$ cat src/rtl/divider_pkg.sv
// Shared types and constants for the iterative restoring divider.
package divider_pkg;

  localparam int DEFAULT_WIDTH = 8;

  typedef enum logic [1:0] {
    IDLE = 2'd0,
    CALC = 2'd1,
    DONE = 2'd2
  } state_t;

endpackage

$ cat src/rtl/divider_step.sv
// One restoring division step: bring in the next dividend bit, subtract the
// divisor if it fits, and report the resulting quotient bit.
module divider_step #(
  parameter int WIDTH = 8
) (
  input  logic [WIDTH-1:0] partial_rem,
  input  logic [WIDTH-1:0] divisor,
  input  logic             next_bit,
  output logic [WIDTH-1:0] new_rem,
  output logic             q_bit
);

  logic [WIDTH:0] trial;

  // partial_rem < divisor on entry, so the restored or reduced value fits WIDTH bits.
  always_comb begin
    trial   = {partial_rem, next_bit};
    q_bit   = (trial >= {1'b0, divisor});
    new_rem = q_bit ? WIDTH'(trial - {1'b0, divisor}) : trial[WIDTH-1:0];
  end

endmodule

$ cat src/rtl/iterative_divider.sv
// Multi-cycle signed/unsigned divider: magnitudes are divided with one restoring
// step per cycle for a fixed WIDTH cycles, then signs are applied on the last step.
module iterative_divider
  import divider_pkg::*;
#(
  parameter int WIDTH = DEFAULT_WIDTH
) (
  input  logic             clock,
  input  logic             reset,
  input  logic             in_valid,
  output logic             in_ready,
  input  logic [WIDTH-1:0] dividend,
  input  logic [WIDTH-1:0] divisor,
  input  logic             is_signed,
  output logic             out_valid,
  input  logic             out_ready,
  output logic [WIDTH-1:0] quotient,
  output logic [WIDTH-1:0] remainder
);

  localparam int CNT_W = $clog2(WIDTH) + 1;
  localparam logic [CNT_W-1:0] LAST_STEP = CNT_W'(WIDTH - 1);

  state_t           state_reg;
  logic [CNT_W-1:0] count_reg;
  logic [WIDTH-1:0] shift_reg;
  logic [WIDTH-1:0] div_reg;
  logic [WIDTH-1:0] rem_reg;
  logic [WIDTH-1:0] quotient_reg;
  logic [WIDTH-1:0] remainder_reg;
  logic             q_neg_reg;
  logic             r_neg_reg;
  logic             in_ready_reg;
  logic             out_valid_reg;

  logic             dvd_neg;
  logic             dvs_neg;
  logic             dvs_zero;
  logic [WIDTH-1:0] dvd_mag;
  logic [WIDTH-1:0] dvs_mag;
  logic [WIDTH-1:0] rem_next;
  logic [WIDTH-1:0] quo_next;
  logic             q_bit;

  // A zero divisor never negates the quotient, so it stays all ones; the
  // remainder magnitude negated by the dividend sign reproduces the dividend.
  always_comb begin
    dvd_neg  = is_signed & dividend[WIDTH-1];
    dvs_neg  = is_signed & divisor[WIDTH-1];
    dvs_zero = (divisor == '0);
    dvd_mag  = dvd_neg ? -dividend : dividend;
    dvs_mag  = dvs_neg ? -divisor : divisor;
  end

  divider_step #(.WIDTH(WIDTH)) u_step (
    .partial_rem (rem_reg),
    .divisor     (div_reg),
    .next_bit    (shift_reg[WIDTH-1]),
    .new_rem     (rem_next),
    .q_bit       (q_bit)
  );

  // Dividend bits leave at the top while quotient bits enter at the bottom.
  assign quo_next = {shift_reg[WIDTH-2:0], q_bit};

  always_ff @(posedge clock) begin
    if (reset) begin
      state_reg     <= IDLE;
      count_reg     <= '0;
      shift_reg     <= '0;
      div_reg       <= '0;
      rem_reg       <= '0;
      quotient_reg  <= '0;
      remainder_reg <= '0;
      q_neg_reg     <= 1'b0;
      r_neg_reg     <= 1'b0;
      in_ready_reg  <= 1'b1;
      out_valid_reg <= 1'b0;
    end else begin
      case (state_reg)
        IDLE: begin
          if (in_valid) begin
            shift_reg    <= dvd_mag;
            div_reg      <= dvs_mag;
            rem_reg      <= '0;
            q_neg_reg    <= (dvd_neg ^ dvs_neg) & ~dvs_zero;
            r_neg_reg    <= dvd_neg;
            count_reg    <= '0;
            in_ready_reg <= 1'b0;
            state_reg    <= CALC;
          end
        end
        CALC: begin
          rem_reg   <= rem_next;
          shift_reg <= quo_next;
          count_reg <= count_reg + 1'b1;
          if (count_reg == LAST_STEP) begin
            quotient_reg  <= q_neg_reg ? -quo_next : quo_next;
            remainder_reg <= r_neg_reg ? -rem_next : rem_next;
            out_valid_reg <= 1'b1;
            state_reg     <= DONE;
          end
        end
        DONE: begin
          if (out_ready) begin
            out_valid_reg <= 1'b0;
            in_ready_reg  <= 1'b1;
            state_reg     <= IDLE;
          end
        end
        default: begin
          state_reg     <= IDLE;
          in_ready_reg  <= 1'b1;
          out_valid_reg <= 1'b0;
        end
      endcase
    end
  end

  assign in_ready  = in_ready_reg;
  assign out_valid = out_valid_reg;
  assign quotient  = quotient_reg;
  assign remainder = remainder_reg;

endmodule

$ cat config.mk
export PLATFORM = asap7
export DESIGN_NAME = iterative_divider
export DESIGN_NICKNAME = d
export VERILOG_FILES = /design/src/rtl/divider_pkg.sv /design/src/rtl/divider_step.sv /design/src/rtl/iterative_divider.sv
export SDC_FILE = /design/constraint.sdc
export NUM_CORES = 1
export LEC_CHECK = 0
export ABC_CLOCK_PERIOD_IN_PS = 590
export BUFFER_PORTS_ARGS = -buffer_cell BUFx2_ASAP7_75t_R
export CORE_UTILIZATION = 66
export CORNER = TC
export CTS_BUF_LIST = BUFx8_ASAP7_75t_R
export CTS_CLUSTER_SIZE = 28
export DETAILED_ROUTE_END_ITERATION = 8
export PLACE_DENSITY = 0.87
export SETUP_SLACK_MARGIN = 40.0
export SLEW_MARGIN = 30
export SYNTH_ARGS = -nofsm -noshare
export SYNTH_HDL_FRONTEND = slang
export SYNTH_SLANG_ARGS = --single-unit
$ cat constraint.sdc
# times in ps, capacitances in fF
create_clock -name clock -period 590 [get_ports clock]
set_input_delay 118 -clock clock [delete_from_list [all_inputs] [get_ports clock]]
set_output_delay 118 -clock clock [all_outputs]
set_load 5 [all_outputs]
# Yosys cells after proc, flatten, opt, wreduce, memory -nomap -nowiden
# Index checks and enable logic that the tools add are counted.
[op_classes]
shift = 0
order_cmp = 1
n_mul = 0
eq_ne = 6
reduce_logical = 9
n_bitwise = 7
n_addsub = 6
div_mod_pow = 0
n_mux = 21
[ops]
columns = ["op", "count"]
rows = [
  ["two-way mux 8 bit", 7],
  ["negator 8 bit", 4],
  ["one-hot mux 8 bit (2 select lines)", 2],
  [">= comparator 9 x 8 -> 1 bit", 1],
  ["AND reduction 3 bit", 3],
  ["logical NOT 8 bit", 1],
  ["one-hot mux 4 bit (2 select lines)", 1],
  ["subtractor 8 bit", 1],
  ["two-way mux 2 bit", 3],
  ["!= test 2 bit (second input constant)", 3],
  ["one-hot mux 1 bit (3 select lines)", 2],
  ["one-hot mux 2 bit (3 select lines)", 1],
  ["AND reduction 2 bit", 3],
  ["adder 4 x 1 -> 4 bit (second input constant)", 1],
  ["equality test 4 x 3 -> 1 bit (second input constant)", 1],
  ["two-way mux 1 bit", 4],
  ["two-way mux 4 bit", 1],
  ["AND 1 bit", 3],
  ["inverter 1 bit", 3],
  ["equality test 2 x 1 -> 1 bit (second input constant)", 1],
  ["equality test 2 bit (second input constant)", 1],
  ["logical NOT 2 bit", 1],
  ["nonzero test 2 bit", 1],
  ["XOR 1 bit", 1],
]
[word_totals]
mem_bits_rw = 0
memories = 0
output_inout_bits = 18
register_bits = 50
latch_bits = 0
inputBits = 21
mem_bits_ro = 0

# Longest topological paths before layout
# Gate-level depths: netlist of the first run.
[depth]
word_depth = 4
mapped_depth = 11

# Cells and area by module
# Synthesis of the first run repeated with hierarchy kept, for this count alone.
[hier_totals]
hier_cells = 412
area_unflattened_um2 = 50.651
[by_module_without_submodules]
columns = ["module", "seq_area_each_um2", "cells_per_inst", "n_inst", "area_per_inst_um2"]
rows = [
  ["iterative_divider", 14.580, 325, 1, 40.955],
  ["divider_step", 0.000, 87, 1, 9.696],
]

# Worst setup path before layout of the first run
# Ideal clock, no wire load.
[synth_timing]
path_kind = "register to register"
start = "register shift_reg[7]"
end = "register remainder_reg[6] (netlist: remainder[6])"
path_slack_ps = 194.8
stages_incl_launch_ff = 11
n_path_buf = 0
period_less_slack_ps = 395.2
t_required_ps = 569.9
arrival_time_ps = 375.1
cell_sequence = "DFFHQNx1 > AND2x2 > FAx1 > MAJx2 > MAJx2 > XNOR2x2 > OR4x1 > AO22x2 > NOR2x1 > AO211x2 > OA211x2"
[synth_between]
elab_chain_len = 4
[synth_rtl]
columns = ["element", "line", "text"]
rows = [
  ["start, declared", "iterative_divider.sv:26", "logic [WIDTH-1:0] shift_reg;"],
  ["start signal, assigned", "iterative_divider.sv:83", "shift_reg <= dvd_mag;"],
  ["start signal, assigned", "iterative_divider.sv:95", "shift_reg <= quo_next;"],
  ["subtractor 8 bit / >= comparator 9 x 8 -> 1 bit (equally long branches)", "divider_step.sv:19, divider_step.sv:18", ""],
  ["two-way mux 8 bit *", "divider_step.sv:19", "new_rem = q_bit ? WIDTH'(trial - {1'b0, divisor}) : trial[WIDTH-1:0];"],
  ["negator 8 bit", "iterative_divider.sv:99", "remainder_reg <= r_neg_reg ? -rem_next : rem_next;"],
  ["two-way mux 8 bit *", "iterative_divider.sv:99", ""],
  ["end signal, assigned", "iterative_divider.sv:99", ""],
  ["end, declared", "iterative_divider.sv:30", "logic [WIDTH-1:0] remainder_reg;"],
]
# Every way passes the cells marked *; elsewhere a longest branch is shown, timed or not.
# A chain may end at the register's enable or synchronous reset.

# Worst setup path after layout of the first run
# Same ends and word-level chain as after synthesis.

==> summary.txt, run 1 <==
Status
  – Outcome: complete, no violations

Timing
  – Setup repair after global routing missed its margin: false
  – Final Max Tran Viols: 0
  – Fmax: 2.44 GHz
  – Setup TNS: 0 ps
  – Min Tclk post-route: 410 ps
  – Fin worst setup slack: 180 ps
  – Final worst-path cycle share: 0.694
  – Worst Tran Pin Value: 115 ps
  – Clk_skew: 2.93 ps
  – Final setup viols: 0
  – Final hold violation count: 0
  – Relative slew slack: 0.641

Clock network
  – Post-CTS setup buffers: 0
  – Clock buffer count from CTS: 5
  – Clock Latency Late Sink: 50 ps
  – CTS Hold Bufs: 0
  – CTS max path bufs: 2
  – Clock Tree Root: BUFx8
  – Reg clk slew, reported paths: 20 ps
  – CTS tree: done
  – Sink Count: 50
  – H-tree depth: 2
  – # resized after CTS: 0

Floorplan
  – Die width: 10.7 um
  – Die area: 115 um^2
  – Core area: 75.1 um^2
  – Row count: 32
  – Boundary pin count: 39
  – Initial Util: 0.672
  – Die Y: 10.7 um

Power
  – Max IR drop VDD: 1.87 mV
  – Sw Ratio: 0.329
  – Power per cell area: 5270 mW/mm^2
  – Leak: 49.4 nW
  – Clock share of power: 0.248
  – Flop pwr share: 0.390
  – Sw Pwr: 0.0957 mW
  – Total Power: 0.291 mW
  – Logic gate share of total power: 0.362
  – Power Internal: 0.195 mW

Layout
  – Final Util: 0.736
  – Design area: 55.3 um^2
  – Ratio of cells with drive above 1 in the final layout: 0.444
  – Layout filler cell count: 361
  – Area grow syn2layout: 9.47%
  – ANT cells: 0
  – Net count, final: 444

GRT
  – Global-route wire length before repair: 1470 um
  – Pin count of the biggest net entering global routing: 24
  – Vias in the first global route: 3,347
  – Total track usage: 0.0978
  – GR Overflow Total: 0

Yosys
  – Post-synth top area share: 0.289
  – Top cells by area, synth: DFFHQNx1, OA211x2, XNOR2x2, AO21x1, NAND2x1
  – Synth Cell Area: 50.5 um^2
  – FF+latch count, synth: 50
  – Cells after Synth: 394
  – Mapped Nets: 416
  – Synthesis Warnings: 1
  – Post-synth top flop: DFFHQNx1
  – Post-synthesis sequential area ratio: 0.289
  – Avg Cell Area, Syn: 0.128 um^2
  – Asr flop ratio synth: 0
  – Synth cell types: 45
  – Synth area leader: DFFHQNx1

Worst hold path
  – Hold WC Path Type: flop to flop

Setup path
  – Crit path max fanout: 6
  – Slowest CP cell: DFFHQNx1
  – Critical Path Sink Type: flop
  – Buf/Inv on CP: 0
  – Most frequent CP cell: MAJx2
  – Worst-path cell chain: AND2x2 -> FAx1 -> MAJx2 -> MAJx2 -> XNOR2x2 -> OR4x1 -> AO22x2 -> NOR2x1 -> AO211x2 -> OA211x2
  – R2r setup slk: 180 ps
  – WP data arrival: 448 ps
  – Crit path required time: 628 ps
  – Crit-path leading delay family: simple AND/OR/NAND/NOR gates
  – WS Path Type: flop to flop
  – CP startpoint kind: flop
  – Max stage delay on crit path: 71 ps

Detailed routing
  – Drt total wl: 878 um
  – Number of remaining DRC errors: 0
  – Vias after detailed routing: 3,583
  – DRT antenna net count: 0
  – Vias per inst: 7.36
  – Drt wl/cell: 1.80 um
  – DR iter-0 viols: 87
  – Drt pass-1 iters: 4

Placement
  – Dpl ws: 180 ps
  – Gp weighted congestion: 0.553
  – Area after DPL: 54.0 um^2
  – Post-DP HPWL: 693 um
  – Number of I/O port buffers: 38

Flow run
  – Total of max-cap violations: 0
==> placed cells by master, fill, tap and decap left out, types with 17 or more instances in the layout <==
cell      instances
OA211x2          35
DFFHQNx1         50
INVx1            41
BUFx2            38
NAND2x1          25
AO21x1           25
XNOR2x2          22
AND2x2           22
AND3x1           17
OR3x1            17
==> through the flow <==
step,hold WS [ps],std cells
finish,67.4,487
global route,71.8,487
CTS,68.1,487
detailed placement,67.7,479
global placement,66.4,477
floorplan,64.1,394
==> power groups by stage <==
stage	registers (mW)	clock network, mW	logic (mW)
after CTS	0.114	0.0726	0.105
after detailed placement	0.117	0	0.105
after floorplan	0.116	0	0.0957
final	0.114	0.0721	0.105
after global placement	0.117	0	0.103
after global routing	0.114	0.0753	0.110
==> cell type report <==
type | count | area (um^2) | share of cell area
Inverter | 48 | 2.23 | 0.0404
Timing Repair Buffer | 40 | 3.06 | 0.0554
Clock inverter | 2 | 0.204 | 0.00369
Sequential cell | 50 | 14.6 | 0.264
Clock buffer | 6 | 1.05 | 0.0190
Tap cell | 64 | 1.87 | 0.0338
Multi-Input combinational cell | 277 | 32.3 | 0.584
==> worst register-to-register path, stage by stage (launching register included) <==
cell      delay, ps
DFFHQNx1         71
AND2x2           34
FAx1             38
MAJx2            36
MAJx2            26
XNOR2x2          36
OR4x1            47
AO22x2           35
NOR2x1           21
AO211x2          30
OA211x2          26
==> cells in the mapped netlist, drive strengths merged (2+ instances only) <==
master,count
OA31,2
BUF,19
XNOR2,25
OA222,6
OR2,9
OR3,17
OR4,4
MAJ,2
AO211,4
AOI211,2
NAND2,25
AND3,17
INV,48
AND4,2
AND2,22
AO21,26
OAI21,7
OA21,15
AO32,7
AOI21,6
OA211,35
OAI22,2
AO31,4
OR5,2
AO22,5
NOR3,3
XOR2,9
DFFHQN,50
NOR2,11
AO221,2
==> routing by layer <==
metal  vias up  GRT usage  routed length [um]
M2        1921      0.223                 338
M4          17     0.0298                  87
M1        1443          -                   -
M5           0     0.0179                  13
M6           0          0                   0
M3         202      0.203                 439
M7           -          0                   0
==> worst paths after layout <==
| path | from | endpoint | depth (start not counted) |
|---|---|---|---|
| setup reg to reg | shift_reg[7] | remainder[6] | 10 |
| setup / recovery | shift_reg[7] | remainder[6] | 10 |
| hold / removal | remainder[3] | remainder[3] | 2 |
| hold reg to reg | remainder[3] | remainder[3] | 2 |
==> cell families after synthesis <==
| family | share of synthesized area |
|---|---|
| AO/OA/AOI/OAI | 0.311 |
| XOR/XNOR | 0.109 |
| flip-flops | 0.289 |
| AND/OR/NAND/NOR | 0.209 |
| buffers and inverters | 0.0719 |
| adder cells (fa/ha/maj) | 0.00924 |
(Power assumes the default switching activity.)
==> inputs of run 2 (changes only) <==
--- a/config.mk
+++ b/config.mk
@@ -5,14 +5,14 @@
 export SDC_FILE = /design/constraint.sdc
 export NUM_CORES = 1
 export LEC_CHECK = 0
-export ABC_CLOCK_PERIOD_IN_PS = 590
+export ABC_CLOCK_PERIOD_IN_PS = 415
 export BUFFER_PORTS_ARGS = -buffer_cell BUFx2_ASAP7_75t_R
-export CORE_UTILIZATION = 66
+export CORE_UTILIZATION = 61
 export CORNER = TC
 export CTS_BUF_LIST = BUFx8_ASAP7_75t_R
 export CTS_CLUSTER_SIZE = 28
 export DETAILED_ROUTE_END_ITERATION = 8
-export PLACE_DENSITY = 0.87
+export PLACE_DENSITY = 0.82
 export SETUP_SLACK_MARGIN = 40.0
 export SLEW_MARGIN = 30
 export SYNTH_ARGS = -nofsm -noshare
==> constraint.sdc (replaced) <==
# times in ps, capacitances in fF
create_clock -name clock -period 415 [get_ports clock]
set_input_delay 83 -clock clock [delete_from_list [all_inputs] [get_ports clock]]
set_output_delay 83 -clock clock [all_outputs]
set_load 5 [all_outputs]
==> run 2 against run 1 <==
Effect of this change:
- sequential share of layout area down 0.73 points
- final cell count up 4.3%
- combinational power up 58%
- global-route usage down 0.56 points
- non-clock buffer count up 19
- critical path depth down 1
- critical path type unchanged
- critical endpoint is now remainder[5]
==> summary.txt, run 2 (synthesized netlist as in run 1, its figures left out) <==
Timing
  – Final Max Tran Viols: 0
  – Setup TNS: 0 ps
  – Worst Tran Pin Value: 115 ps
  – Fmax: 2.64 GHz
  – Relative slew slack: 0.639
  – Hold_ws: 66.9 ps
  – Final worst-path cycle share: 0.911
  – Min Tclk post-route: 378 ps
  – Setup repair after global routing missed its margin: true
  – Final setup viols: 0
  – Clk_skew: 3.16 ps
  – Final hold violation count: 0

Detailed routing
  – DR iter-0 viols: 108
  – DRT antenna net count: 0
  – Drt total wl: 930 um
  – Vias after detailed routing: 3,715
  – DR WL M4: 90 um
  – Drt pass-1 iters: 4
  – Drt wl/cell: 1.83 um
  – Routed wl M3: 467 um
  – Number of remaining DRC errors: 0
  – Wl on M2: 357 um
  – DR top layer: M5
  – Vias per inst: 7.31

GRT
  – Global-route wire length before repair: 1530 um
  – Pin count of the biggest net entering global routing: 29
  – GR Overflow Total: 0
  – Vias in the first global route: 3,437
  – Total track usage: 0.0922

Setup path
  – Crit path required time: 460 ps
  – CP startpoint kind: flop
  – WS Path Type: flop to flop
  – WP data arrival: 423 ps
  – Crit path max fanout: 5
  – Critical Path Sink Type: flop

Placement
  – Post-DP HPWL: 695 um
  – Area after DPL: 54.4 um^2
  – DP Cell Count: 486
  – Number of I/O port buffers: 38
  – Gp weighted congestion: 0.563

Power
  – Total Power: 0.418 mW
  – Power per cell area: 7340 mW/mm^2
  – Leak: 52.4 nW
  – Max IR drop VDD: 2.15 mV

Layout
  – Design area: 56.9 um^2
  – Area grow syn2layout: 12.8%
  – Ratio of cells with drive above 1 in the final layout: 0.475
  – Most common cell after layout, fill and taps aside: DFFHQNx1
  – Net count, final: 463
  – Final Instance Count excl. Fillers: 508
  – ANT cells: 0
  – Most frequent cells in the layout: DFFHQNx1, INVx1, BUFx2, OA211x2, AO21x1

Clock network
  – Reg clk slew, reported paths: 20 ps
  – CTS tree: done
  – CTS max path bufs: 2
  – Clock Tree Root: BUFx8
  – H-tree depth: 2
  – Clock buffer count from CTS: 5
  – Clock Latency Late Sink: 50 ps
  – Sink Count: 50

Flow run
  – Total of max-cap violations: 0

Floorplan
  – Die Y: 11.1 um
  – Die width: 11.1 um
  – Boundary pin count: 39
  – Core area: 80.4 um^2
  – Initial Util: 0.628
  – Die area: 123 um^2
  – Row count: 33

Worst hold path
  – Hold WC Path Type: flop to flop

Status
  – Outcome: complete, no violations
## run 2: layout make-up
| cell class | count | area, um^2 |
|---|---|---|
| clock buffer | 5 | 0.875 |
| fill | 416 | 23.4 |
| inverter | 48 | 2.23 |
| clock inverter | 3 | 0.204 |
| sequential | 50 | 14.6 |
| timing repair buffer | 59 | 4.67 |
| tap | 66 | 1.92 |
| multi-input combinational | 277 | 32.4 |
## run 2: critical path, stage by stage, from the launching register on
cell      delay [ps]
DFFHQNx1          57
INVx2             17
AND2x4            22
FAx1              80
OR3x1             43
AO211x2           26
AO32x2            47
OA21x2            30
XNOR2x1           20
OA211x2           32
## run 2: per-layer routing
metal | track usage | up-vias
M5 | 0.0177 | 0
M7 | 0 | -
M1 | - | 1479
M2 | 0.210 | 2005
M4 | 0.0217 | 13
M3 | 0.195 | 218
M6 | 0 | 0
## run 2: per-stage QoR
stage                     setup WS (ps)  utilization
after floorplan                    19.8            -
after global routing               24.8        0.709
after global placement             19.2        0.677
after CTS                          36.0        0.702
after detailed placement           14.6        0.677
final                              36.9        0.709
## run 2: where the power goes
part / leakage (nW) / total [mW] / internal, mW / switching, mW
clock network: 1.40 / 0.0922 / 0.0439 / 0.0484
registers: 11.2 / 0.160 / 0.151 / 0.00861
logic: 39.9 / 0.166 / 0.0834 / 0.0826
total: 52.4 / 0.418 / 0.278 / 0.140
## run 2: worst paths after layout
check / startpoint / endpoint / slack (ps) / depth (start not counted)
setup / recovery: div_reg[0] / remainder[5] / 37 / 9
hold / removal: remainder[3] / remainder[3] / 67 / 2
setup reg to reg: div_reg[0] / remainder[5] / 37 / 9
hold reg to reg: remainder[3] / remainder[3] / 67 / 2
## run 2: repair_timing
action / CTS / global route
hold buffers: 0 / 0
pin swaps: 7 / 4
endpoints found under the setup margin: 3 / 10
setup buffers: 8 / 6
gates cloned: 0 / 0
gates resized for setup: 4 / 1
==> inputs of run 3 (changes only) <==
--- a/config.mk
+++ b/config.mk
@@ -17,4 +17,6 @@
 export SLEW_MARGIN = 30
 export SYNTH_ARGS = -nofsm -noshare
 export SYNTH_HDL_FRONTEND = slang
+export SYNTH_HIERARCHICAL = 1
+export SYNTH_MINIMUM_KEEP_SIZE = 0
 export SYNTH_SLANG_ARGS = --single-unit
==> run 3 against run 2 <==
Effect of this change:
- maximum frequency down 9.8%
- synthesized area up 0.35%
- critical path type unchanged
- routed wire length up 8.3%
- sequential power about the same
- highest routed layer unchanged
- clock skew down 0.35 ps
- flip-flop and latch count unchanged
- die area up 0.29%
- final cell count up 6.3%
- clock-buffer cell count unchanged
- register-to-register slack worse by 41 ps
- global-route usage up 0.38 points
- critical endpoint is now remainder[7]
- hold slack worse by 11 ps
- largest cell class unchanged
- the flow now finishes with violations (setup timing)
==> summary.txt, run 3 <==
Clock network
  – CTS Hold Bufs: 0
  – Clock buffer count from CTS: 5
  – Reg clk slew, reported paths: 20 ps
  – CTS max path bufs: 2
  – H-tree depth: 2
  – CTS tree: done
  – Clock Latency Late Sink: 50 ps
  – Clock Tree Root: BUFx8
  – Sink Count: 50

Yosys
  – Post-synth top flop: DFFHQNx1
  – Mapped Nets: 434
  – Synthesis Warnings: 33
  – Cells after Synth: 412
  – Post-synthesis sequential area ratio: 0.288
  – Synth Cell Area: 50.7 um^2
  – Asr flop ratio synth: 0
  – Post-synth top area share: 0.288
  – Synth area leader: DFFHQNx1
  – Top cells by area, synth: DFFHQNx1, XNOR2x2, OA211x2, INVx1, OA21x2
  – FF+latch count, synth: 50
  – Synth cell types: 40
  – Most frequent cell after synthesis: INVx1
  – Avg Cell Area, Syn: 0.123 um^2
  – Commonest cells in the synthesized netlist: INVx1, DFFHQNx1, OA211x2

Setup path
  – Slowest CP cell: DFFHQNx1
  – Crit path required time: 450 ps
  – WP data arrival: 454 ps
  – Max stage delay on crit path: 57 ps
  – Most frequent CP cell: XNOR2x2
  – Crit path max fanout: 4
  – Worst-path cell chain: INVx1 -> INVx1 -> AND2x2 -> FAx1 -> MAJx2 -> MAJx2 -> XNOR2x2 -> OA21x2 -> XNOR2x2 -> OR5x1 -> OA21x2 -> XNOR2x2 -> AOI21x1
  – Critical Path Sink Type: flop
  – CP startpoint kind: flop
  – WS Path Type: flop to flop

Placement
  – Post-DP HPWL: 684 um
  – Number of I/O port buffers: 38
  – Gp weighted congestion: 0.544
  – Area after DPL: 54.4 um^2

Timing
  – Fmax: 2.38 GHz
  – Min Tclk post-route: 419 ps
  – Setup TNS: -4.87 ps
  – Final worst-path cycle share: 1.01
  – Clk_skew: 2.82 ps
  – Hold_ws: 56.2 ps
  – Final Max Tran Viols: 0
  – Setup repair after global routing missed its margin: true
  – Relative slew slack: 0.449
  – Fin worst setup slack: -4.39 ps
  – Worst Tran Pin Value: 176 ps
  – Final hold violation count: 0
  – Final setup viols: 2

Detailed routing
  – DRT antenna net count: 0
  – Drt pass-1 iters: 4
  – Drt wl/cell: 1.86 um
  – DR iter-0 viols: 74
  – Number of remaining DRC errors: 0
  – Drt total wl: 1010 um
  – Vias per inst: 7.19
  – Vias after detailed routing: 3,885

Flow run
  – Total of max-cap violations: 0

Power
  – Power per cell area: 7490 mW/mm^2
  – Max IR drop VDD: 2.92 mV
  – Total Power: 0.441 mW
  – Leak: 54.9 nW

Floorplan
  – Row count: 33
  – Die area: 123 um^2
  – Boundary pin count: 39
  – Initial Util: 0.627
  – Die Y: 11.1 um
  – Core area: 80.8 um^2
  – Die width: 11.1 um

Layout
  – Design area: 58.9 um^2
  – Most frequent cells in the layout: INVx1, DFFHQNx1, BUFx2, OA211x2, BUFx3
  – Net count, final: 495
  – ANT cells: 0
  – Most common cell after layout, fill and taps aside: INVx1
  – Area grow syn2layout: 16.2%
  – Ratio of cells with drive above 1 in the final layout: 0.435

Status
  – Outcome: complete, but fails checks
  – Failing checks: setup timing

GRT
  – GR Overflow Total: 0
  – Total track usage: 0.0960
  – Pin count of the biggest net entering global routing: 29
  – Vias in the first global route: 3,532
  – Global-route wire length before repair: 1580 um

Worst hold path
  – Hold WC Path Type: flop to flop
run 3: final cells by class:
cell class / count / area [um^2]
Tap cell: 66 / 1.92
Multi-Input combinational cell: 273 / 31.0
Fill cell: 430 / 22.0
Sequential cell: 50 / 14.6
Clock buffer: 5 / 0.875
Clock inverter: 3 / 0.437
Inverter: 66 / 3.05
Timing Repair Buffer: 77 / 7.00
run 3: what timing repair did:
item,4_1_cts,5_1_grt
gates resized for setup,5,15
pin swaps,11,14
setup endpoints to repair,10,11
hold endpoints to repair,0,0
setup buffers,20,5
run 3: logic make-up (layout without fill, tap and decap cells):
logic type,Yosys count,count (layout),share of synthesized area
xor+xnor,30,30,0.0956
fa+ha+maj,5,5,0.0144
flops,50,50,0.288
compound gates,126,126,0.296
buf+inv,89,151,0.102
simple gates,112,112,0.204
run 3: metal layers:
metal | vias to the layer above | track usage | wire [um]
M7 | - | 0 | 0
M6 | 0 | 0 | 0
M5 | 0 | 0.0204 | 23
M4 | 21 | 0.0336 | 106
M3 | 233 | 0.200 | 506
M2 | 2088 | 0.210 | 371
M1 | 1543 | - | -
run 3: stage by stage:
stage,instances,worst slack [ps],utilization
floorplan,412,0.636,-
global placement,507,7.75,0.674
detailed placement,507,-0.0816,0.674
CTS,535,3.51,0.714
global route,540,-13.9,0.728
finish,540,-4.39,0.728
run 3: power breakdown:
group	total (mW)	internal, mW	switching [mW]
Combinational	0.186	0.100	0.0859
Sequential	0.159	0.152	0.00753
Clock	0.0956	0.0443	0.0513
run 3: worst paths after layout:
path | start | to | slack, ps | cells past startpoint
max reg2reg | shift_reg[7] | remainder[7] | -4 | 13
min | count_reg[3] | count_reg[3] | 56 | 1
max | shift_reg[7] | remainder[7] | -4 | 13
min reg2reg | count_reg[3] | count_reg[3] | 56 | 1
run 3: critical path, delay by kind of cell (launching register included):
family	cells	cell delay (ps)
adders and majority gates	3	86
xor gates and xnor gates	3	92
and+or+nand+nor	2	75
DFF	1	57
AOI/OAI and AO/OA	3	65
buffers and inverters	2	28
